$ cat src/rtl/seq_detector_param.sv
// Parametrised Mealy serial-pattern detector with runtime-programmable
// pattern and overlap mode, registered match pulse and saturating counter.
module seq_detector_param #(
    parameter int           N           = 5,
    parameter logic [N-1:0] DEF_PATTERN = N'(5'b11011),
    parameter bit           DEF_OVERLAP = 1'b1,
    parameter int           CNT_W       = 8
) (
    input  logic             clk,
    input  logic             rst,
    input  logic             en,
    input  logic             in,
    input  logic             pat_load,
    input  logic [N-1:0]     pat_in,
    input  logic             ovl_in,
    output logic             det_comb,
    output logic             det,
    output logic [CNT_W-1:0] match_cnt,
    output logic             busy_fill
);

    localparam int FW = $clog2(N);
    localparam logic [FW-1:0] FULL = FW'(N - 1);

    logic [N-2:0]  hist;
    logic [FW-1:0] fill;
    logic [N-1:0]  pattern;
    logic          ovl;
    logic [N-1:0]  window;

    // Candidate window: stored history plus the bit arriving this cycle.
    assign window    = {hist, in};
    assign det_comb  = en & ~pat_load & (fill == FULL) & (window == pattern);
    assign busy_fill = (fill < FULL);

    always_ff @(posedge clk or negedge rst) begin
        if (!rst) begin
            hist      <= '0;
            fill      <= '0;
            pattern   <= DEF_PATTERN;
            ovl       <= DEF_OVERLAP;
            det       <= 1'b0;
            match_cnt <= '0;
        end else begin
            det <= det_comb;
            if (pat_load) begin
                pattern <= pat_in;
                ovl     <= ovl_in;
                fill    <= '0;
                hist    <= '0;
            end else if (en) begin
                hist <= window[N-2:0];
                if (det_comb && !ovl)
                    fill <= '0;
                else if (fill != FULL)
                    fill <= fill + 1'b1;
                if (det_comb && (match_cnt != '1))
                    match_cnt <= match_cnt + 1'b1;
            end
        end
    end

endmodule

$ cat config.mk
export PLATFORM = asap7
export DESIGN_NAME = seq_detector_param
export DESIGN_NICKNAME = d
export VERILOG_FILES = /design/src/rtl/seq_detector_param.sv
export SDC_FILE = /design/constraint.sdc
export NUM_CORES = 1
export LEC_CHECK = 0
export ABC_AREA = 1
export BUFFER_PORTS_ARGS = -buffer_cell BUFx4_ASAP7_75t_R
export CORE_MARGIN = 1.5
export CORE_UTILIZATION = 55
export CORNER = WC
export DETAILED_ROUTE_END_ITERATION = 16
export PLACE_DENSITY = 0.78
export SLEW_MARGIN = 20
export SYNTH_ARGS = -nofsm -noshare
export SYNTH_HDL_FRONTEND = slang
export SYNTH_SLANG_ARGS = --single-unit
$ cat constraint.sdc
# times in ps, capacitances in fF
create_clock -name clk -period 1150 [get_ports clk]
set_clock_uncertainty 20 [all_clocks]
set_input_delay 230 -clock clk [delete_from_list [all_inputs] [get_ports clk]]
set_output_delay 230 -clock clk [all_outputs]
set_load 2 [all_outputs]
==> results of run 1 <==
-- path summary, 6_finish.rpt --
| path | start | endpoint | slack (ps) | cells past startpoint |
|---|---|---|---|---|
| hold / removal | hist[1] | hist[2] | 91 | 2 |
| setup / recovery | pat_load | det_comb | 386 | 9 |
| hold reg to reg | hist[1] | hist[2] | 91 | 2 |
| max in group asynchronous | rst | pattern[0] | 912 | 1 |
| setup reg to reg | match_cnt[1] | match_cnt[1] | 690 | 10 |
| min in group asynchronous | rst | fill[0] | 136 | 1 |
-- through the flow --
| step | setup WS [ps] | total power (uW) | area (um^2) |
|---|---|---|---|
| after floorplan | 475 | 31.3 | 21.8 |
| after global placement | 392 | 34.8 | 25.0 |
| after detailed placement | 385 | 35.3 | 25.0 |
| after CTS | 385 | 43.4 | 25.3 |
| after global routing | 371 | 45.0 | 25.3 |
| final | 386 | 43.1 | 25.3 |
-- synth_stat cells (2+ instances only) --
library cell,n,area (um^2)
NOR2x2,3,0.437
NOR2x1,18,1.57
DFFASRHQNx1,22,8.34
NAND2x2,3,0.437
AND3x1,3,0.262
XNOR2x2,2,0.321
AOI21x1,4,0.467
NAND3x1,2,0.321
INVx8,3,0.437
XOR2x2,8,1.28
AO22x1,4,0.525
OAI21x1,7,0.816
INVx1,25,1.09
INVx2,2,0.117
AO21x1,9,0.787
NAND2x1,27,2.36
-- cell type report --
type,instances,area (um^2)
Fill cell,208,11.0
Multi-Input combinational cell,97,10.6
Sequential cell,22,8.34
Timing Repair Buffer,21,2.14
Inverter,30,1.65
Tap cell,44,1.28
Tie cell,22,0.962
Clock buffer,3,0.219
Clock inverter,1,0.0729
-- flip-flops by register name, summed over array words and instances (netlist names) --
name,flops
match_cnt,8
ovl,1
fill,3
det,1
pattern,5
hist,4
-- worst max-delay path, delay by kind of cell --
| family | cells | cell delay, ps |
|---|---|---|
| buf+inv | 4 | 162 |
| simple gates | 5 | 119 |
-- layout by cell type (no fill, tap or decap) --
master and n:
INVx2 2, BUFx4 21, INVx8 3, AND4x2 1, NAND2x2 3, AO22x1 4, TIEHIx1 22, OA21x2 1
DFFASRHQNx1 22, OR3x1 1, NAND3x2 1, NOR2x2 3, AND2x2 1, XOR2x2 8, AND3x1 3, NOR2x1 18
INVx3 1, BUFx2 3, INVx1 25, NAND2x1 27, NAND3x1 2, AOI21x1 4, OAI21x1 7, NOR3x1 1
XNOR2x2 2, XOR2x1 1, AO21x1 9
-- layer usage --
layer / part of all wire (%) / vias up
M1: - / 524
M2: 36 / 728
M3: 52 / 64
M4: 8.3 / 16
M5: 3.3 / 0
M6: 0 / 0
M7: 0 / -
-- where the power goes --
group	total, uW	internal [uW]	switching [uW]
combinational	17.1	8.02	8.84
clock	8.28	2.43	5.84
sequential	17.7	15.1	2.65
-- cells by family after synthesis --
family	after synthesis	synth area share, %
AOI/OAI and AO/OA	25	12.9
xor gates and xnor gates	11	8.54
buffers and inverters	32	8.82
DFF	22	40.0
other	1	0.210
and+or+nand+nor	61	29.5
==> impl_metrics.toml, run 1 <==
[setup_path]
crit_path_max_incr_delay_ps = 50
crit_chain = "BUFx4 -> INVx1 -> NAND2x1 -> NOR2x1 -> NAND2x1 -> NOR2x1 -> NAND2x1 -> INVx1 -> BUFx4"
critical_path.max_fanout = 16
worst-setup-path-type = "primary input to output pin"
endpoint_kind = "output pin"
critPathLaunchType = "primary input"
arrival_ps = 514
cp_common_cell = "NAND2x1"
required_ps = 900
critPathSlowestCell = "BUFx4"

[die]
row_count = 22
die_h_um = 9.15
pin_count = 22
initial_core_util_pct = 57.5
core_um2 = 36.2
die_x_um = 9.15
dieArea_um2 = 83.8

[cts]
clk_path_buf_depth = 2
cts_setup_buffers = 0
cts_buffers = 3
cts_hold_buf = 0
cts_resized = 0
htree_levels = 1
path_clk_slew_ps = 65
root_buffer = "BUFx2"
cts_tree = "done"
numClockSinks = 22
clock_latency_ps = 73

[global_route]
first_global_vias = 1289
grt_use_m3_pct = 11.1
grt-busiest-layer = "M3"
m4_usage_pct = 1.90
overflow = 0
grt_max_degree = 23
track_usage_pct = 5.20
grt_pass1_wl_um = 576
use_m2_pct = 10.4

[layout]
postLayoutCoreUtil_pct = 69.8
antenna_cells = 0
instances_no_fill = 240
nets = 208
drive_gt1_share_pct = 25.5
synthToLayoutAreaGrowth_pct = 21.3

[logic_synthesis]
synthFlopType = "DFFASRHQNx1"
ys_ff_latch = 22
syn_inst = 152
yosys_warnings = 1
synth-seq-area-share_pct = 40.0
async_reset_ff_share_pct = 100
synthDistinctLibCells = 26
syn-mean-instance-area_um2 = 0.137
netlist_area_um2 = 20.8

[timing]
worstMarginPinSlew_ps = 126
holdWs_ps = 91.3
fin_crit_sh_pct = 66.4
relSlewSlack_pct = 60.6
period_needed_ps = 764
finalHoldViolations = 0
finalSetupViolCount = 0
fmax_mhz = 1310
grt_setup_unrepaired = "false"
maxSlewViolCount = 0
fin_tns_setup_ps = 0

[power]
p_per_area_mw_per_mm2 = 1700
p_leak_uw = 0.266
peakVddDrop_mv = 0.568

[routing]
wl_m2_um = 121
ant_nets = 0
route.m3.wl_um = 175
drt-pass1-iter-count = 2
wl_m4_um = 28
routed_wl_um = 337
drtIter0Drc = 25
wl_per_cell_um = 1.40
route.detailed.drc = 0
vias_per_cell = 5.55
vias = 1332

[placed_design]
dp.cells = 236
port_buffers = 21
place_congestion = 0.488
dp_hpwl_um = 274

[flow_run]
drv_cap = 0

[hold_path]
worstHoldPathType = "flop to flop"

[outcome]
status = "finished, final reports clean"
(Power assumes the default switching activity.)
==> run 2, diff against run 1 <==
ABC_AREA = 0   (was 1)
PLACE_DENSITY = 0.79   (was 0.78)
clock period = 718 ps   (was 1150 ps; I/O delays follow)
==> run 2 against run 1 <==
  * Via count decreased by 22%
  * Clock power is 34% higher
  * Non-clock buffer count is the same
  * Register-to-register slack got worse by 430 ps
  * Critical endpoint unchanged
  * Largest cell class is now registers
  * Highest routed layer unchanged
==> impl_metrics.toml, run 2 <==
[layout]
postLayoutCoreUtil_pct = 69.8
nets = 162
largest_reg_flops = 8
largest-register = "match_cnt"
drive_gt1_share_pct = 29.5
antenna_cells = 0
largestRegisters = "match_cnt (8), pattern (5), hist (4)"
mostFrequentLayoutCells = "DFFASRHQNx1 (22), TIEHIx1 (22), BUFx4 (21)"
synthToLayoutAreaGrowth_pct = 21.5

[routing]
ant_nets = 0
drt-pass1-iter-count = 2
routed_wl_um = 270
route.m3.wl_um = 133
wl_per_cell_um = 1.43
route.detailed.drc = 0
vias_per_cell = 5.48
vias = 1036
wl_m2_um = 106
drtIter0Drc = 12
wl_m4_um = 18

[logic_synthesis]
synth_top_area_cell = "DFFASRHQNx1"
synth_commonest_cells = "DFFASRHQNx1 (22), INVx1 (15), NOR2x1 (8), NAND2x1 (7)"
synth-seq-area-share_pct = 48.8
synth_area_leaders = "DFFASRHQNx1 (49%), XNOR2x2 (4.7%), NOR2x1 (4.1%), INVx1 (3.8%), NAND2x1 (3.6%)"
yosys_warnings = 1
syn_inst = 112
synthFlopType = "DFFASRHQNx1"
async_reset_ff_share_pct = 100
post-synth-top-count-cell = "DFFASRHQNx1"
syn-mean-instance-area_um2 = 0.153
netlist_area_um2 = 17.1
synthDistinctLibCells = 29
synth_top_area_share_pct = 48.8
ys_ff_latch = 22

[global_route]
track_usage_pct = 4.70
grt_max_degree = 23
first_global_vias = 1019
grt_pass1_wl_um = 466
overflow = 0

[timing]
finalSetupViolCount = 0
finalHoldViolations = 0
fin_tns_setup_ps = 0
fmax_mhz = 1680
setup_ws_ps = 122
grt_setup_unrepaired = "false"
fin_crit_sh_pct = 83.0
maxSlewViolCount = 0
relSlewSlack_pct = 62.0
worstMarginPinSlew_ps = 122
period_needed_ps = 596

[die]
pin_count = 22
row_count = 20
core_um2 = 29.7
initial_core_util_pct = 57.5
die_x_um = 8.57
dieArea_um2 = 73.5
die_h_um = 8.57

[cts]
root_buffer = "BUFx2"
path_clk_slew_ps = 53
clk_path_buf_depth = 2
cts_tree = "done"
cts_setup_buffers = 0
htree_levels = 1
numClockSinks = 22
cts_resized = 0
cts_hold_buf = 0
clock_latency_ps = 69
cts_buffers = 3

[setup_path]
cp_num_buf_inv = 2
crit_family = "simple AND/OR/NAND/NOR gates"
crit_path_max_incr_delay_ps = 120
reg2reg_from = "pattern[4]"
critPathSlowestCell = "DFFASRHQNx1"
critical_path.max_fanout = 4
r2r-end = "match_cnt[3]"
crit_chain = "XOR2x2 -> OR3x1 -> INVx1 -> AND5x1 -> BUFx4"
ff2ff_path_depth = 5
r2r_slack_ps = 261
arrival_ps = 432
worst-setup-path-type = "flop to output pin"
endpoint_kind = "output pin"
critPathLaunchType = "flop"
required_ps = 554

[power]
peakVddDrop_mv = 1.07
power.share.clock_pct = 25.5
power_frac_seq_pct = 54.2
p_per_area_mw_per_mm2 = 2090
p_switching_uw = 13.5
power_frac_comb_pct = 20.3
totalPowerFinal_uw = 43.4
p_leak_uw = 0.207
switching_share_pct = 31.2
p_int_uw = 29.7

[placed_design]
preCtsSetupSlack_ps = 158
port_buffers = 21
place_congestion = 0.487
dp_hpwl_um = 218

[flow_run]
drv_cap = 0

[hold_path]
worstHoldPathType = "primary input to asynchronous set/reset pin"

[outcome]
status = "finished, final reports clean"
==> run 2: cell types whose count changed in the layout (fill, tap and decap cells not counted), moves of 5 or more <==
| cell | delta |
|---|---|
| NAND2x1 | -20 |
| INVx1 | -10 |
| NOR2x1 | -10 |
| XOR2x2 | -6 |
| OA211x2 | +5 |
| OR3x1 | +5 |
==> run 2: cells by family after synthesis <==
logic type	Yosys count	synth area share, %
xor gates and xnor gates	10	9.64
other	1	0.256
and+or+nand+nor	36	20.4
AOI/OAI and AO/OA	19	11.9
DFF	22	48.8
buffers and inverters	24	8.96
==> run 2: worst reg2reg max path, stage by stage, from the launching register on <==
cell         delay (ps)
DFFASRHQNx1         126
XOR2x1               49
OR3x1                61
OR4x2                85
OR4x1                69
XNOR2x1              21
==> run 2: cell type report <==
type | instances | area, um^2
Timing Repair Buffer | 21 | 2.14
Multi-Input combinational cell | 65 | 7.17
Fill cell | 173 | 8.98
Clock buffer | 3 | 0.219
Tap cell | 40 | 1.17
Sequential cell | 22 | 8.34
Inverter | 16 | 0.758
Tie cell | 22 | 0.962
==> run 2: worst max path at each step <==
stage / startpoint / to / cells past startpoint
finish: hist[0] / det_comb / 5
global route: hist[0] / det_comb / 5
CTS: hist[0] / det_comb / 5
detailed placement: en / det_comb / 6
global placement: en / det_comb / 6
floorplan: en / det_comb / 5
==> run 2: metal layers <==
layer / GRT usage [%] / vias to the layer above / share of wire (%)
M1: - / 411 / -
M2: 9.84 / 575 / 39
M3: 9.22 / 35 / 49
M4: 1.89 / 15 / 6.7
M5: 2.03 / 0 / 4.1
M6: 0 / 0 / 0
M7: 0 / - / 0
==> run 2: power groups by stage <==
| stage | combinational [uW] | sequential, uW | clock (uW) |
|---|---|---|---|
| final | 8.80 | 23.5 | 11.1 |
| after global placement | 8.66 | 24.1 | 0 |
| after detailed placement | 8.75 | 24.2 | 0 |
| after floorplan | 7.59 | 23.7 | 0 |
| after global routing | 9.28 | 23.7 | 11.9 |
| after CTS | 8.78 | 23.5 | 11.5 |
==> run 2: through the flow <==
stage,hold WS (ps),instances,instance area [um^2]
global placement,66.3,186,20.5
CTS,54.9,189,20.8
finish,55.9,189,20.8
detailed placement,67.8,186,20.5
floorplan,63.0,133,18.0
global route,54.1,189,20.8
==> run 3, diff against run 2 <==
CORE_UTILIZATION = 50   (was 55)
PLACE_DENSITY = 0.76   (was 0.79)
clock period = 490 ps   (was 718 ps; I/O delays follow)
==> run 3 against run 2 <==
  * The flow now finishes with violations (setup timing)
  * Die area grew 6.4%
  * Worst hold slack got worse by 49 ps
  * Final cell count up 7.9%
  * Non-clock buffer count grew 12
  * Via count up 5.9%
  * Largest cell class unchanged
==> impl_metrics.toml, run 3 (synthesized netlist as in run 2, its figures left out) <==
[outcome]
status = "finished, violations left"
failed_checks = "setup timing"

[layout]
largest-register = "match_cnt"
largest_reg_flops = 8
antenna_cells = 0
mostFrequentLayoutCells = "DFFASRHQNx1 (22), TIEHIx1 (22), BUFx4 (20)"
synthToLayoutAreaGrowth_pct = 28.2
drive_gt1_share_pct = 35.2
nets = 174
fin_area_um2 = 21.9
largestRegisters = "match_cnt (8), pattern (5), hist (4)"
instances_no_fill = 204

[die]
pin_count = 22
die_h_um = 8.85
core_um2 = 33.1
row_count = 21
initial_core_util_pct = 51.7
die_x_um = 8.85
dieArea_um2 = 78.2

[setup_path]
crit_path_max_incr_delay_ps = 109
critical_path.max_fanout = 2
r2r-end = "match_cnt[3]"
arrival_ps = 393
reg2reg_from = "hist[3]"
r2r_slack_ps = 15
crit_family = "simple AND/OR/NAND/NOR gates"
endpoint_kind = "output pin"
worst-setup-path-type = "flop to output pin"
crit_path_start = "pattern[1]"
crit_cells = 5
critPathLaunchType = "flop"
ff2ff_path_depth = 6
critPathSlowestCell = "DFFASRHQNx1"
cp_num_buf_inv = 2
required_ps = 372
crit_chain = "XOR2x2 -> OR3x1 -> INVx1 -> AND5x1 -> BUFx6f"

[cts]
cts_hold_buf = 0
cts_tree = "done"
clk_path_buf_depth = 2
clock_latency_ps = 71
htree_levels = 1
path_clk_slew_ps = 58
cts_buffers = 3
root_buffer = "BUFx2"
numClockSinks = 22

[global_route]
track_usage_pct = 4.70
overflow = 0
grt_max_degree = 23
first_global_vias = 1086
grt_pass1_wl_um = 478

[power]
peakVddDrop_mv = 1.97
p_per_area_mw_per_mm2 = 3260
p_leak_uw = 0.227

[placed_design]
place_congestion = 0.486
placed_area_um2 = 20.9
port_buffers = 21
dp.cells = 192
dp_hpwl_um = 224

[timing]
holdWs_ps = 7.05
period_needed_ps = 511
setup_ws_ps = -21.3
grt_setup_unrepaired = "true"
finalSetupViolCount = 1
fin_tns_setup_ps = -21.3
relSlewSlack_pct = 70.1
worstMarginPinSlew_ps = 95.7
fin_crit_sh_pct = 104
maxSlewViolCount = 0
fmax_mhz = 1960
finalHoldViolations = 0

[routing]
vias_per_cell = 5.38
routed_wl_um = 283
route.detailed.drc = 0
ant_nets = 0
drtIter0Drc = 13
vias = 1097
wl_per_cell_um = 1.39
drt-pass1-iter-count = 2

[flow_run]
drv_cap = 0

[hold_path]
worstHoldPathType = "primary input to asynchronous set/reset pin"
## run 3: per-layer routing
layer,wire length (um),global-route usage [%],up-vias
M1,-,-,439
M2,103,9.25,598
M3,140,9.44,45
M4,25,2.11,15
M5,14,2.23,0
M6,0,0,0
M7,0,0,-
## run 3: worst max path at each step
stage | endpoint | slack, ps
2_1_floorplan | match_cnt[3] | 53
3_3_place_gp | det_comb | 26
3_5_place_dp | det_comb | 24
4_1_cts | det_comb | -23
5_1_grt | det_comb | -34
6_report | det_comb | -21
## run 3: area by class of cell
cell class                      instances  area [um^2]
Clock buffer                            4        0.394
Fill cell                             196         11.2
Inverter                               16        0.758
Multi-Input combinational cell         65         7.17
Sequential cell                        22         8.34
Tap cell                               42         1.22
Tie cell                               22        0.962
Timing Repair Buffer                   33         3.06
## run 3: where the power goes
part           internal [uW]  switching (uW)
Combinational           7.68            7.40
Clock                   10.3            12.3
Sequential              31.9            1.52
Total                   49.9            21.2
## run 3: timing repair
item	4_1_cts	5_1_grt
gates resized for setup	2	0
setup buffers	6	3
pin swaps	1	4
gates cloned	0	0
setup endpoints to repair	1	2
## run 3: per-stage QoR
step | setup slack (ps) | total power [uW] | util (%)
2_1_floorplan | 53.3 | 45.8 | -
3_3_place_gp | 25.6 | 48.5 | 63.2
3_5_place_dp | 24.0 | 48.7 | 63.2
4_1_cts | -22.9 | 71.8 | 65.8
5_1_grt | -34.2 | 73.6 | 66.3
6_report | -21.3 | 71.3 | 66.3
